[src/rtl/mem_wb_stage.sv]
// MEM/WB pipeline register with the writeback result mux and a retired-instruction counter.
// All W-stage outputs come from registers, giving exactly one cycle of latency from the M inputs.
module mem_wb_stage #(
   parameter int unsigned XLEN  = 32,
   parameter int unsigned CNT_W = 32
) (
   input  logic             clk,
   input  logic             rst,
   input  logic             StallW,
   input  logic             FlushW,
   input  logic             ValidM,
   input  logic             RegWriteM,
   input  logic [1:0]       ResultSrcM,
   input  logic [XLEN-1:0]  ALUResultM,
   input  logic [XLEN-1:0]  ReadDataM,
   input  logic [4:0]       RdM,
   input  logic [XLEN-1:0]  PCPlus4M,
   output logic             ValidW,
   output logic             RegWriteW,
   output logic [4:0]       RdW,
   output logic [XLEN-1:0]  ResultW,
   output logic [CNT_W-1:0] RetiredCount
);

   logic             valid_q;
   logic             reg_write_q;
   logic [4:0]       rd_q;
   logic [1:0]       result_src_q;
   logic [XLEN-1:0]  alu_result_q;
   logic [XLEN-1:0]  read_data_q;
   logic [XLEN-1:0]  pc_plus4_q;
   logic [CNT_W-1:0] retired_q;

   logic             advance;
   logic             reg_write_qual;

   // Flush overrides stall, so the W slot is replaced whenever either lets it move.
   assign advance        = ~StallW | FlushW;
   assign reg_write_qual = RegWriteM & ValidM & (RdM != 5'd0);

   always_ff @(posedge clk or posedge rst) begin
      if (rst) begin
         valid_q     <= 1'b0;
         reg_write_q <= 1'b0;
         rd_q        <= 5'd0;
      end else if (FlushW) begin
         valid_q     <= 1'b0;
         reg_write_q <= 1'b0;
         rd_q        <= 5'd0;
      end else if (!StallW) begin
         valid_q     <= ValidM;
         reg_write_q <= reg_write_qual;
         rd_q        <= RdM;
      end
   end

   // Data registers load on flush too; their contents behind a bubble are never consumed.
   always_ff @(posedge clk or posedge rst) begin
      if (rst) begin
         result_src_q <= 2'b00;
         alu_result_q <= '0;
         read_data_q  <= '0;
         pc_plus4_q   <= '0;
      end else if (advance) begin
         result_src_q <= ResultSrcM;
         alu_result_q <= ALUResultM;
         read_data_q  <= ReadDataM;
         pc_plus4_q   <= PCPlus4M;
      end
   end

   // An instruction retires on the edge it leaves W, so a long stall still counts it once.
   always_ff @(posedge clk or posedge rst) begin
      if (rst) begin
         retired_q <= '0;
      end else if (valid_q && advance) begin
         retired_q <= retired_q + CNT_W'(1);
      end
   end

   always_comb begin
      ResultW = '0;
      unique case (result_src_q)
         2'b00: ResultW = alu_result_q;
         2'b01: ResultW = read_data_q;
         2'b10: ResultW = pc_plus4_q;
         2'b11: ResultW = '0;
      endcase
   end

   assign ValidW       = valid_q;
   assign RegWriteW    = reg_write_q;
   assign RdW          = rd_q;
   assign RetiredCount = retired_q;

endmodule

[config.mk]
export PLATFORM = asap7
export DESIGN_NAME = mem_wb_stage
export DESIGN_NICKNAME = d
export VERILOG_FILES = /design/src/rtl/mem_wb_stage.sv
export SDC_FILE = /design/constraint.sdc
export NUM_CORES = 1
export LEC_CHECK = 0
export ABC_CLOCK_PERIOD_IN_PS = 527
export BUFFER_PORTS_ARGS = -buffer_cell BUFx2_ASAP7_75t_R
export CORE_ASPECT_RATIO = 0.7
export CORE_UTILIZATION = 59
export CORNER = BC
export CTS_BUF_LIST = BUFx4_ASAP7_75t_R BUFx8_ASAP7_75t_R BUFx16f_ASAP7_75t_R
export CTS_CLUSTER_DIAMETER = 40
export DETAILED_ROUTE_END_ITERATION = 16
export GPL_TIMING_DRIVEN = 0
export PLACE_DENSITY = 0.87
export SLEW_MARGIN = 20
export SYNTH_ARGS = -nofsm -noshare
export SYNTH_HDL_FRONTEND = slang
export SYNTH_SLANG_ARGS = --single-unit
[constraint.sdc]
# times in ps, capacitances in fF
create_clock -name clk -period 527 [get_ports clk]
set_clock_uncertainty 15 [all_clocks]
set_input_delay 105.4 -clock clk [delete_from_list [all_inputs] [get_ports clk]]
set_output_delay 105.4 -clock clk [all_outputs]
set_load 0.5 [all_outputs]
==> results by group, run 1 <==
Outcome
  • Result of the run: complete, no violations

Route
  • Antenna viol nets, final: 0
  • DRC violations left: 0
  • M4 wire length: around 460 um
  • DRT Wirelength: about 2300 um
  • Wire length per cell: about 2.1 um
  • Detailed Routing Iterations Pass 1: 4
  • Via count normalized by instance count: roughly 7
  • M3 routed WL: about 990 um
  • Highest layer used for signal routing: M5
  • Via total after detailed routing: just under 8000
  • DRC violation total after the first TritonRoute iteration: 257
  • Wl on M2: approximately 740 um

Clock tree
  • Cells resized by post-CTS repair: 0
  • Clock tree from TritonCTS: done
  • Number of H-tree branching levels: 4
  • Setup Fix Bufs, Post-CTS: 0
  • Clock-pin slew on the worst setup and hold paths: ~11 ps
  • CTS buffer count: 17
  • Clock root cell: BUFx4_ASAP7_75t_R
  • Clock Latency Late Sink: between 70 and 80 ps
  • Sinks on the clock net: approximately 140
  • Worst-case clock buffer depth: 2
  • Cts hold-fix bufs: 0

Global routing
  • Grt ovf: 0
  • Maximum number of pins on one net before global-route repair: 50
  • Number of global-route vias before repair: 7038
  • First-pass GRT wire length: 3547 um
  • Gr usage total: 0.1268

STA
  • Fin crit period: ~380 ps
  • Final period util: 0.7121
  • Number of hold violations in the final report: 0
  • Measured slew at the worst slew-check pin: 85.49 ps
  • Setup TNS: 0 ps
  • Number of pins exceeding their max-slew limit in the final report: 0
  • Unrepaired setup endpoints after global routing: false
  • Finish-stage setup viols: 0
  • Fmax: between 2 and 3 GHz
  • Slew Limit Headroom: 0.7328

Critical path
  • Sort of element at the start of the critical path: flop
  • Data required time at the worst endpoint: around 410 ps
  • Critical Path Slowest Stage Cell: DFFASRHQNx1_ASAP7_75t_R
  • CP cell instances: BUFx2 > BUFx2 > NAND2x1 > OA211x2 > AO21x1 > BUFx2
  • Max Fanout on Critical Path: 10
  • Startpoint-to-endpoint class of the critical path: flop to primary output
  • Slowest Stage Delay on Critical Path: approximately 44 ps
  • Worst path bufs/invs: 3
  • Crit-path leading delay family: buffers and inverters
  • Most Frequent Cell on Critical Path: BUFx2_ASAP7_75t_R
  • Kind of end point of the critical path: primary output
  • Worst Path Arrival: approximately 250 ps

Power
  • VDD IR max: between 4000 and 5000 uV
  • Clk network pwr share: 0.469
  • Fraction of power consumed by sequential logic: 0.339
  • Total power after layout: 1.091 mW
  • Switch Pwr: 0.3196 mW
  • Pint: approximately 0.77 mW
  • Static leakage power: roughly 62 nW
  • Power per cell area: between 8000 and 9000 mW/mm2
  • Switching share of power: 0.2930
  • Combinational Power Share: 0.192

Floorplanning
  • Starting density of the core: 0.6043
  • Die span in y: 12.76 um
  • Core Box Area: ~160 um2
  • Std-Cell Rows: 39
  • DIE WIDTH: 17.37 um
  • Area of the die: roughly 220 um2
  • Number of top-level pins: between 150 and 200

Min path
  • Path type of the worst min-delay path: primary input to asynchronous set/reset pin

Placement
  • Port Buffers: about 180
  • Final HPWL from detailed placement: between 1500 and 2000 um
  • Weighted congestion at the end of routability-driven global placement: around 0.58

Synthesis
  • Fraction of the yosys area taken by sequential cells: 0.5322
  • Area of the mapped netlist: 97.58 um2
  • Mean area per synthesized cell: between 0.1 and 0.15 um2
  • Total number of yosys warnings: 1
  • Flip-flop and latch count after synthesis: approximately 140
  • Distinct cell type count after synthesis: 29
  • Post-Synthesis Cells: between 600 and 700

Final layout
  • Fraction of layout instances using a drive strength above 1: 0.3294
  • Synthesis-to-layout area growth: 29.72%
  • Layout Utilization: 0.7839
  • Nets: between 1000 and 1500
  • Commonest cells after routing, fill and taps aside: BUFx2_ASAP7_75t_R, AO21x1_ASAP7_75t_R, DFFASRHQNx1_ASAP7_75t_R, TIEHIx1_ASAP7_75t_R, INVx1_ASAP7_75t_R
  • # fillers: 825
  • Antenna diode count: 0
  • Most frequent standard cell in the layout excluding fill and tap cells: BUFx2_ASAP7_75t_R

Job
  • Max cap viols: 0
cell families (layout without fill, tap and decap cells):
kind of cell / after synthesis / in the layout / share of synthesized area
AOI/OAI and AO/OA: 182 / 182 / 0.1771
buffers and inverters: 152 / 366 / 0.08143
xor gates and xnor gates: 22 / 22 / 0.03646
DFF: 137 / 137 / 0.5322
other: 1 / 137 / 0.0004482
and+or+nand+nor: 185 / 185 / 0.1724
worst paths after layout:
path | start | endpoint | slack, ps | cells after the start
worst max-delay path | result_src_q[0] | ResultW[19] | 152 | 6
worst min-delay path | rst | RetiredCount[22] | 23 | 2
worst max register to register | RetiredCount[1] | RetiredCount[28] | 268 | 6
worst min register to register | RetiredCount[8] | RetiredCount[8] | 26 | 1
max in group asynchronous | rst | alu_result_q[13] | 388 | 4
min in group clk | PCPlus4M[4] | pc_plus4_q[4] | 24 | 2
power groups by stage:
stage	clock, mW	combinational [mW]	sequential (mW)
after floorplan	0	0.142	0.376
after global placement	0	0.202	0.379
after detailed placement	0	0.207	0.376
after CTS	0.511	0.209	0.370
after global routing	0.526	0.220	0.372
final	0.511	0.209	0.370
final cells by class:
cell class	instances	area [um2]	area share
multi-input combinational	389	37.66	0.2975
clock inverter	14	1.400	0.01106
sequential	137	51.93	0.4103
tap	78	2.274	0.01797
clock buffer	18	5.336	0.04216
timing repair buffer	182	14.01	0.1107
inverter	108	4.753	0.03755
tie	137	5.992	0.04734
buffer	44	3.222	0.02545
flip-flops by register name, summed over array words and instances (netlist names):
register / flops
ValidW: 1
pc_plus4_q: 32
RdW: 5
RetiredCount: 32
result_src_q: 2
alu_result_q: 32
RegWriteW: 1
read_data_q: 32
through the flow:
stage	area [um2]	hold slack, ps	std cells	worst slack (ps)
floorplan	103.5	23.16	815	151.0
global placement	118.9	24.95	1072	77.99
detailed placement	119.8	24.68	1075	220.6
CTS	126.6	22.74	1107	152.2
global route	126.6	19.03	1107	142.8
finish	126.6	23.23	1107	151.7
synth_stat cells:
master | count | area [um2]
AND2x2_ASAP7_75t_R | 22 | 1.925
OA211x2_ASAP7_75t_R | 32 | 3.732
TIEHIx1_ASAP7_75t_R | 1 | 0.04374
OR3x2_ASAP7_75t_R | 2 | 0.2041
XNOR2x1_ASAP7_75t_R | 2 | 0.3499
NAND3x2_ASAP7_75t_R | 1 | 0.2916
AND3x1_ASAP7_75t_R | 67 | 5.861
AND5x1_ASAP7_75t_R | 2 | 0.2333
OR2x2_ASAP7_75t_R | 1 | 0.08748
BUFx2_ASAP7_75t_R | 43 | 3.135
OA21x2_ASAP7_75t_R | 1 | 0.1021
OR4x1_ASAP7_75t_R | 8 | 0.8165
AOI22x1_ASAP7_75t_R | 1 | 0.1458
AO32x1_ASAP7_75t_R | 1 | 0.1166
OR4x2_ASAP7_75t_R | 1 | 0.1166
NAND3x1_ASAP7_75t_R | 1 | 0.1604
NAND2x1_ASAP7_75t_R | 34 | 2.974
XNOR2x2_ASAP7_75t_R | 20 | 3.208
AOI211x1_ASAP7_75t_R | 1 | 0.1750
BUFx3_ASAP7_75t_R | 1 | 0.08748
OR3x1_ASAP7_75t_R | 6 | 0.5249
AOI21x1_ASAP7_75t_R | 1 | 0.1166
OAI21x1_ASAP7_75t_R | 7 | 0.8165
NOR2x1_ASAP7_75t_R | 35 | 3.062
AND4x1_ASAP7_75t_R | 1 | 0.1021
AO21x1_ASAP7_75t_R | 138 | 12.07
INVx1_ASAP7_75t_R | 108 | 4.724
DFFASRHQNx1_ASAP7_75t_R | 137 | 51.93
OR5x1_ASAP7_75t_R | 4 | 0.4666
per-layer routing:
layer / vias to the layer above / GRT usage
M1: 2760 / -
M7: - / 0
M6: 0 / 0
M4: 112 / 0.05858
M5: 0 / 0.04147
M2: 4002 / 0.3186
M3: 836 / 0.2169
Power figures use the tool's default switching activity.
==> run 2: changes to the inputs <==
- ABC_CLOCK_PERIOD_IN_PS: 527 -> 360
- CORE_UTILIZATION: 59 -> 55
- PLACE_DENSITY: 0.87 -> 0.82
- clock period: 527 -> 360 ps (I/O delays scaled with it)
==> results by group, run 2 (synthesized netlist as in run 1, its figures left out) <==
Outcome
  • Result of the run: complete, no violations

Route
  • DRC violations left: 0 (unchanged)
  • Detailed Routing Iterations Pass 1: 4 (unchanged)
  • DRC violation total after the first TritonRoute iteration: 225 (-12%)
  • DRT Wirelength: 2416 um (+5.4%)
  • Via total after detailed routing: 8191 (+6.2%)
  • Via count normalized by instance count: 6.781 (-2.6%)
  • Wire length per cell: 2.000 um (-3.4%)
  • Antenna viol nets, final: 0 (unchanged)

Clock tree
  • Worst-case clock buffer depth: 2 (unchanged)
  • Cells resized by post-CTS repair: 0 (unchanged)
  • Number of H-tree branching levels: 4 (unchanged)
  • CTS buffer count: 17 (unchanged)
  • Sinks on the clock net: 137 (unchanged)
  • Clock Latency Late Sink: 79 ps (about the same)
  • Clock root cell: BUFx4_ASAP7_75t_R
  • Clock-pin slew on the worst setup and hold paths: 12 ps (about the same)
  • Clock tree from TritonCTS: done

Final layout
  • Nets: 1225 (+8.9%)
  • Post-route non-filler standard cell count: 1208 (+9.1%)
  • Synthesis-to-layout area growth: 37.16%
  • Antenna diode count: 0 (unchanged)
  • Fraction of layout instances using a drive strength above 1: 0.3883 (+0.05885)
  • # fillers: 812 (-1.6%)
  • Commonest cells after routing, fill and taps aside: BUFx2_ASAP7_75t_R, AO21x1_ASAP7_75t_R, DFFASRHQNx1_ASAP7_75t_R, TIEHIx1_ASAP7_75t_R, INVx1_ASAP7_75t_R
  • Most frequent standard cell in the layout excluding fill and tap cells: BUFx2_ASAP7_75t_R

Global routing
  • Gr usage total: 0.1254 (-0.001317)
  • GR Layer Usage M4: 0.04707 (-0.01150)
  • Grt ovf: 0 (unchanged)
  • M2 Track Usage GR: 0.3069 (-0.01168)
  • First-pass GRT wire length: 3776 um (+6.5%)
  • Layer with the highest usage after global routing: M2
  • Global routing usage on M3: 0.2270 (+0.01002)
  • Maximum number of pins on one net before global-route repair: 45 (-10%)
  • Number of global-route vias before repair: 7588 (+7.8%)

Placement
  • Port Buffers: 179 (unchanged)
  • Final HPWL from detailed placement: 1767 um (+2.4%)
  • Placed cells: 1077 (+0.19%)
  • Weighted congestion at the end of routability-driven global placement: 0.5678 (-1.3%)
  • Pre-CTS setup slack: 83.96 ps (-136.6 ps)

Critical path
  • Worst Path Arrival: 261 ps (+6 ps)
  • Critical Path Slowest Stage Cell: DFFASRHQNx1_ASAP7_75t_R
  • Max Fanout on Critical Path: 10 (unchanged)
  • Sort of element at the start of the critical path: flop
  • Most Frequent Cell on Critical Path: BUFx2_ASAP7_75t_R
  • Kind of end point of the critical path: primary output
  • Startpoint of the worst register-to-register path: RetiredCount[0]
  • Worst path bufs/invs: 3 (unchanged)
  • CP cell instances: BUFx2 > BUFx2 > NAND2x1 > OA211x2 > AO21x1 > BUFx2
  • Crit-path leading delay family: buffers and inverters
  • Data required time at the worst endpoint: 273 ps (-134 ps)
  • Slowest Stage Delay on Critical Path: 44 ps (about the same)
  • Launching instance or port of the critical path: result_src_q[0]
  • Startpoint-to-endpoint class of the critical path: flop to primary output

Power
  • Static leakage power: 66.10 nW (+6.9%)
  • Power per cell area: 12050 mW/mm2 (+40%)
  • VDD IR max: 7345 uV (+74%)

Min path
  • Origin of the worst min-delay path: PCPlus4M[8]
  • Path type of the worst min-delay path: primary input to flop

Floorplanning
  • Core Box Area: 171.5 um2 (+6.2%)
  • Area of the die: 235.5 um2 (+6.3%)
  • Die span in y: 13.14 um (+3.0%)
  • Starting density of the core: 0.5691 (-0.03515)
  • Std-Cell Rows: 40 (+2.6%)
  • Number of top-level pins: 180 (unchanged)
  • DIE WIDTH: 17.92 um (+3.2%)

STA
  • Fmax: approximately 2.9 GHz
  • Number of pins exceeding their max-slew limit in the final report: 0 (unchanged)
  • Slew Limit Headroom: 0.7346 (+0.001775)
  • Final worst setup slack: 11.68 ps (-140.0 ps)
  • Fin crit period: approximately 350 ps
  • Min Hold Slack: 0.6264 ps (-22.60 ps)
  • Unrepaired setup endpoints after global routing: false
  • Final period util: 0.9676
  • Setup TNS: 0 ps (unchanged)
  • Number of hold violations in the final report: 0 (unchanged)
  • Measured slew at the worst slew-check pin: 84.92 ps (-0.5679 ps)
  • Finish-stage setup viols: 0 (unchanged)

Job
  • Max cap viols: 0 (unchanged)
==> run 2: worst paths after layout <==
kind | endpoint | slack (ps) | cells after the start
setup reg to reg | RetiredCount[28] | 100 | 6
min in group asynchronous | pc_plus4_q[25] | 13 | 4
max in group asynchronous | read_data_q[2] | 225 | 6
hold / removal | pc_plus4_q[8] | 0.6 | 3
setup / recovery | ResultW[20] | 12 | 6
hold reg to reg | RetiredCount[14] | 27 | 1
==> run 2: final cells by class <==
cell class	instances	area, um2	area share
Buffer	44	3.222	0.02407
Clock buffer	17	5.234	0.03911
Clock inverter	14	1.414	0.01057
Inverter	108	4.753	0.03551
Multi-Input combinational cell	389	37.66	0.2814
Sequential cell	137	51.93	0.3880
Tap cell	80	2.333	0.01743
Tie cell	137	5.992	0.04477
Timing Repair Buffer	282	21.30	0.1592
==> run 2: power by group <==
group | switching (mW) | leakage, nW | total (mW) | internal [mW]
clock | 0.283 | 6.19 | 0.740 | 0.457
sequential | 0.0349 | 15.9 | 0.542 | 0.507
combinational | 0.154 | 44.0 | 0.331 | 0.177
total | 0.472 | 66.1 | 1.61 | 1.14
==> run 2: repair_timing <==
item	4_1_cts	5_1_grt
hold buffers	100	0
setup buffers	0	0
hold endpoints to repair	117	0
==> run 2: per-stage QoR <==
step | total power, mW | util | instance area, um2
finish | 1.613 | 0.7806 | 133.8
global route | 1.656 | 0.7806 | 133.8
floorplan | 0.7593 | - | 103.5
CTS | 1.613 | 0.7806 | 133.8
detailed placement | 0.8539 | 0.6993 | 119.9
global placement | 0.8525 | 0.6935 | 118.9
==> run 2: worst register-to-register path: stages (launching register included) <==
cell and delay [ps]:
DFFASRHQNx1_ASAP7_75t_R 52, OR3x1_ASAP7_75t_R 29, AOI211x1_ASAP7_75t_R 41, NAND3x2_ASAP7_75t_R 23, BUFx3_ASAP7_75t_R 32, OR4x1_ASAP7_75t_R 31, XNOR2x2_ASAP7_75t_R 21
==> run 2: routing by layer <==
layer | part of all wire | up-vias | routed length (um)
M1 | - | 2959 | -
M2 | 0.32 | 4251 | 783
M3 | 0.45 | 842 | 1082
M4 | 0.18 | 137 | 437
M5 | 0.046 | 2 | 112
M6 | 0 | 0 | 0
M7 | 0 | - | 0
==> run 3: changes to the inputs <==
- CELL_PAD_IN_SITES_DETAIL_PLACEMENT: unset -> 1
- CELL_PAD_IN_SITES_GLOBAL_PLACEMENT: unset -> 2
- CORE_UTILIZATION: 55 -> 36
- PLACE_DENSITY: 0.82 -> unset
- PLACE_DENSITY_LB_ADDON: unset -> 0.1
==> results by group, run 3 (synthesized netlist as in run 1, its figures left out) <==
Outcome
  • Result of the run: complete, no violations

Placement
  • Placed cells: 1097 (+1.9%)
  • Weighted congestion at the end of routability-driven global placement: 0.5577 (-1.8%)
  • Final HPWL from detailed placement: 1958 um (+11%)
  • Dpl cell area: 120.5 um2 (+0.49%)
  • Port Buffers: 179 (unchanged)
  • Pre-CTS setup slack: 78.89 ps (-5.065 ps)

Floorplanning
  • Die span in y: 15.78 um (+20%)
  • Core Box Area: 264.6 um2 (+54%)
  • Area of the die: 342.0 um2 (+45%)
  • Std-Cell Rows: 50 (+25%)
  • Starting density of the core: 0.3688 (-0.2004)
  • Number of top-level pins: 180 (unchanged)
  • DIE WIDTH: 21.68 um (+21%)

Global routing
  • Number of global-route vias before repair: 7805 (+2.9%)
  • Grt ovf: 0 (unchanged)
  • Maximum number of pins on one net before global-route repair: 47 (+4.4%)
  • First-pass GRT wire length: 4183 um (+11%)
  • Gr usage total: 0.09791 (-0.02753)

STA
  • Slew Limit Headroom: 0.7215 (-0.01312)
  • Final period util: 0.9549 (-0.01261)
  • Number of hold violations in the final report: 0 (unchanged)
  • Measured slew at the worst slew-check pin: 89.12 ps (+4.199 ps)
  • Number of pins exceeding their max-slew limit in the final report: 0 (unchanged)
  • Fmax: 2.909 GHz (+1.3%)
  • Min Hold Slack: 2.515 ps (+1.889 ps)
  • Unrepaired setup endpoints after global routing: false
  • Fin crit period: 343.8 ps (-4.540 ps)
  • Finish-stage setup viols: 0 (unchanged)
  • Final worst setup slack: 16.22 ps (+4.540 ps)

Critical path
  • Startpoint-to-endpoint class of the critical path: flop to primary output
  • Data required time at the worst endpoint: 273 ps (about the same)
  • Max Fanout on Critical Path: 10 (unchanged)
  • Critical Path Slowest Stage Cell: DFFASRHQNx1_ASAP7_75t_R
  • Kind of end point of the critical path: primary output
  • Sort of element at the start of the critical path: flop
  • CP cell instances: BUFx2 > BUFx3 > NAND2x1 > OA211x2 > AO21x1 > BUFx2
  • Slack of the worst reg-to-reg path: 101 ps (about the same)
  • Slowest Stage Delay on Critical Path: 45 ps (about the same)
  • Most Frequent Cell on Critical Path: BUFx2_ASAP7_75t_R
  • Worst Path Arrival: 257 ps (-5 ps)

Final layout
  • # fillers: 1942 (+140%)
  • Fraction of layout instances using a drive strength above 1: 0.4113 (+0.02296)
  • Post-route non-filler standard cell count: 1272 (+5.3%)
  • Most frequent standard cell in the layout excluding fill and tap cells: BUFx2_ASAP7_75t_R
  • Design Area, Final: 137.5 um2 (+2.8%)
  • Antenna diode count: 0 (unchanged)
  • Synthesis-to-layout area growth: 40.94%
  • Nets: 1268 (+3.5%)
  • Commonest cells after routing, fill and taps aside: BUFx2_ASAP7_75t_R, AO21x1_ASAP7_75t_R, DFFASRHQNx1_ASAP7_75t_R, TIEHIx1_ASAP7_75t_R, INVx1_ASAP7_75t_R

Min path
  • Path type of the worst min-delay path: primary input to flop

Clock tree
  • Worst-case clock buffer depth: 2 (unchanged)
  • Number of H-tree branching levels: 4 (unchanged)
  • Clock Latency Late Sink: 80 ps (about the same)
  • Clock tree from TritonCTS: done
  • Clock root cell: BUFx4_ASAP7_75t_R
  • CTS buffer count: 17 (unchanged)
  • Clock-pin slew on the worst setup and hold paths: 13 ps (about the same)
  • Sinks on the clock net: 137 (unchanged)

Power
  • Static leakage power: 68.13 nW (+3.1%)
  • Total power after layout: 1.647 mW (+2.1%)
  • Power per cell area: 11980 mW/mm2 (-0.61%)
  • VDD IR max: 5126 uV (-30%)

Job
  • Max cap viols: 0 (unchanged)

Route
  • DRT Wirelength: 2744 um (+14%)
  • DRC violation total after the first TritonRoute iteration: 146 (-35%)
  • Detailed Routing Iterations Pass 1: 4 (unchanged)
  • Wire length per cell: 2.157 um (+7.9%)
  • Via total after detailed routing: 8185 (-0.073%)
  • Via count normalized by instance count: 6.435 (-5.1%)
  • Antenna viol nets, final: 0 (unchanged)
  • DRC violations left: 0 (unchanged)
==> run 3: cell count changes in the layout (fill, tap and decap cells not counted), sizes merged <==
cell | previous run | this run
BUF | 343 | 387
CKINVDC | 1 | 0
INV | 121 | 122
==> run 3: final cells by class <==
type	instances	area, um2	area share
well taps	100	2.916	0.02120
inverters	108	4.753	0.03456
clock buffers	18	5.409	0.03933
multi-input cells	389	37.66	0.2738
plain buffers	44	3.237	0.02353
repair buffers	325	24.44	0.1777
flip-flops and latches	137	51.93	0.3776
tie cells	137	5.992	0.04357
clock inverters	14	1.196	0.008693
==> run 3: report_power, final <==
part	total [mW]	internal (mW)	switching, mW
Combinational	0.343	0.185	0.159
Clock	0.762	0.470	0.292
Sequential	0.541	0.507	0.0347
==> run 3: worst paths after layout <==
check                           cells after the start             from                to
max in group asynchronous                           6              rst  alu_result_q[17]
worst max register to register                      6  RetiredCount[1]  RetiredCount[21]
worst min register to register                      1  RetiredCount[8]   RetiredCount[8]
min in group asynchronous                           4              rst   RetiredCount[1]
worst max-delay path                                6  result_src_q[0]       ResultW[23]
worst min-delay path                                3     PCPlus4M[28]    pc_plus4_q[28]
==> run 3: critical path: cells and delay by family, from the launching register on <==
family                 cells  cell delay, ps
and+or+nand+nor            1              10
AOI/OAI and AO/OA          2              44
buffers and inverters      3              72
DFF                        1              45
==> run 3: stage by stage <==
stage | setup TNS, ps | utilization
floorplan | 0 | -
global placement | -9602 | 0.4516
detailed placement | 0 | 0.4553
CTS | 0 | 0.5153
global route | 0 | 0.5197
finish | 0 | 0.5197
==> run 3: per-layer routing <==
metal / vias to the layer above / wire (um) / part of all wire / track usage
M7: - / 0 / 0 / 0
M6: 0 / 0 / 0 / 0
M5: 0 / 92 / 0.034 / 0.02567
M4: 113 / 231 / 0.084 / 0.03210
M3: 475 / 1230 / 0.45 / 0.1802
M2: 4550 / 1189 / 0.43 / 0.2438
M1: 3047 / - / - / -
==> run 3: repair_timing <==
item                                    in CTS  in global routing
hold endpoints to repair                   118                 16
gates resized for setup                      0                  1
hold buffers                               127                 16
setup buffers                                0                  0
endpoints found under the setup margin       0                  1
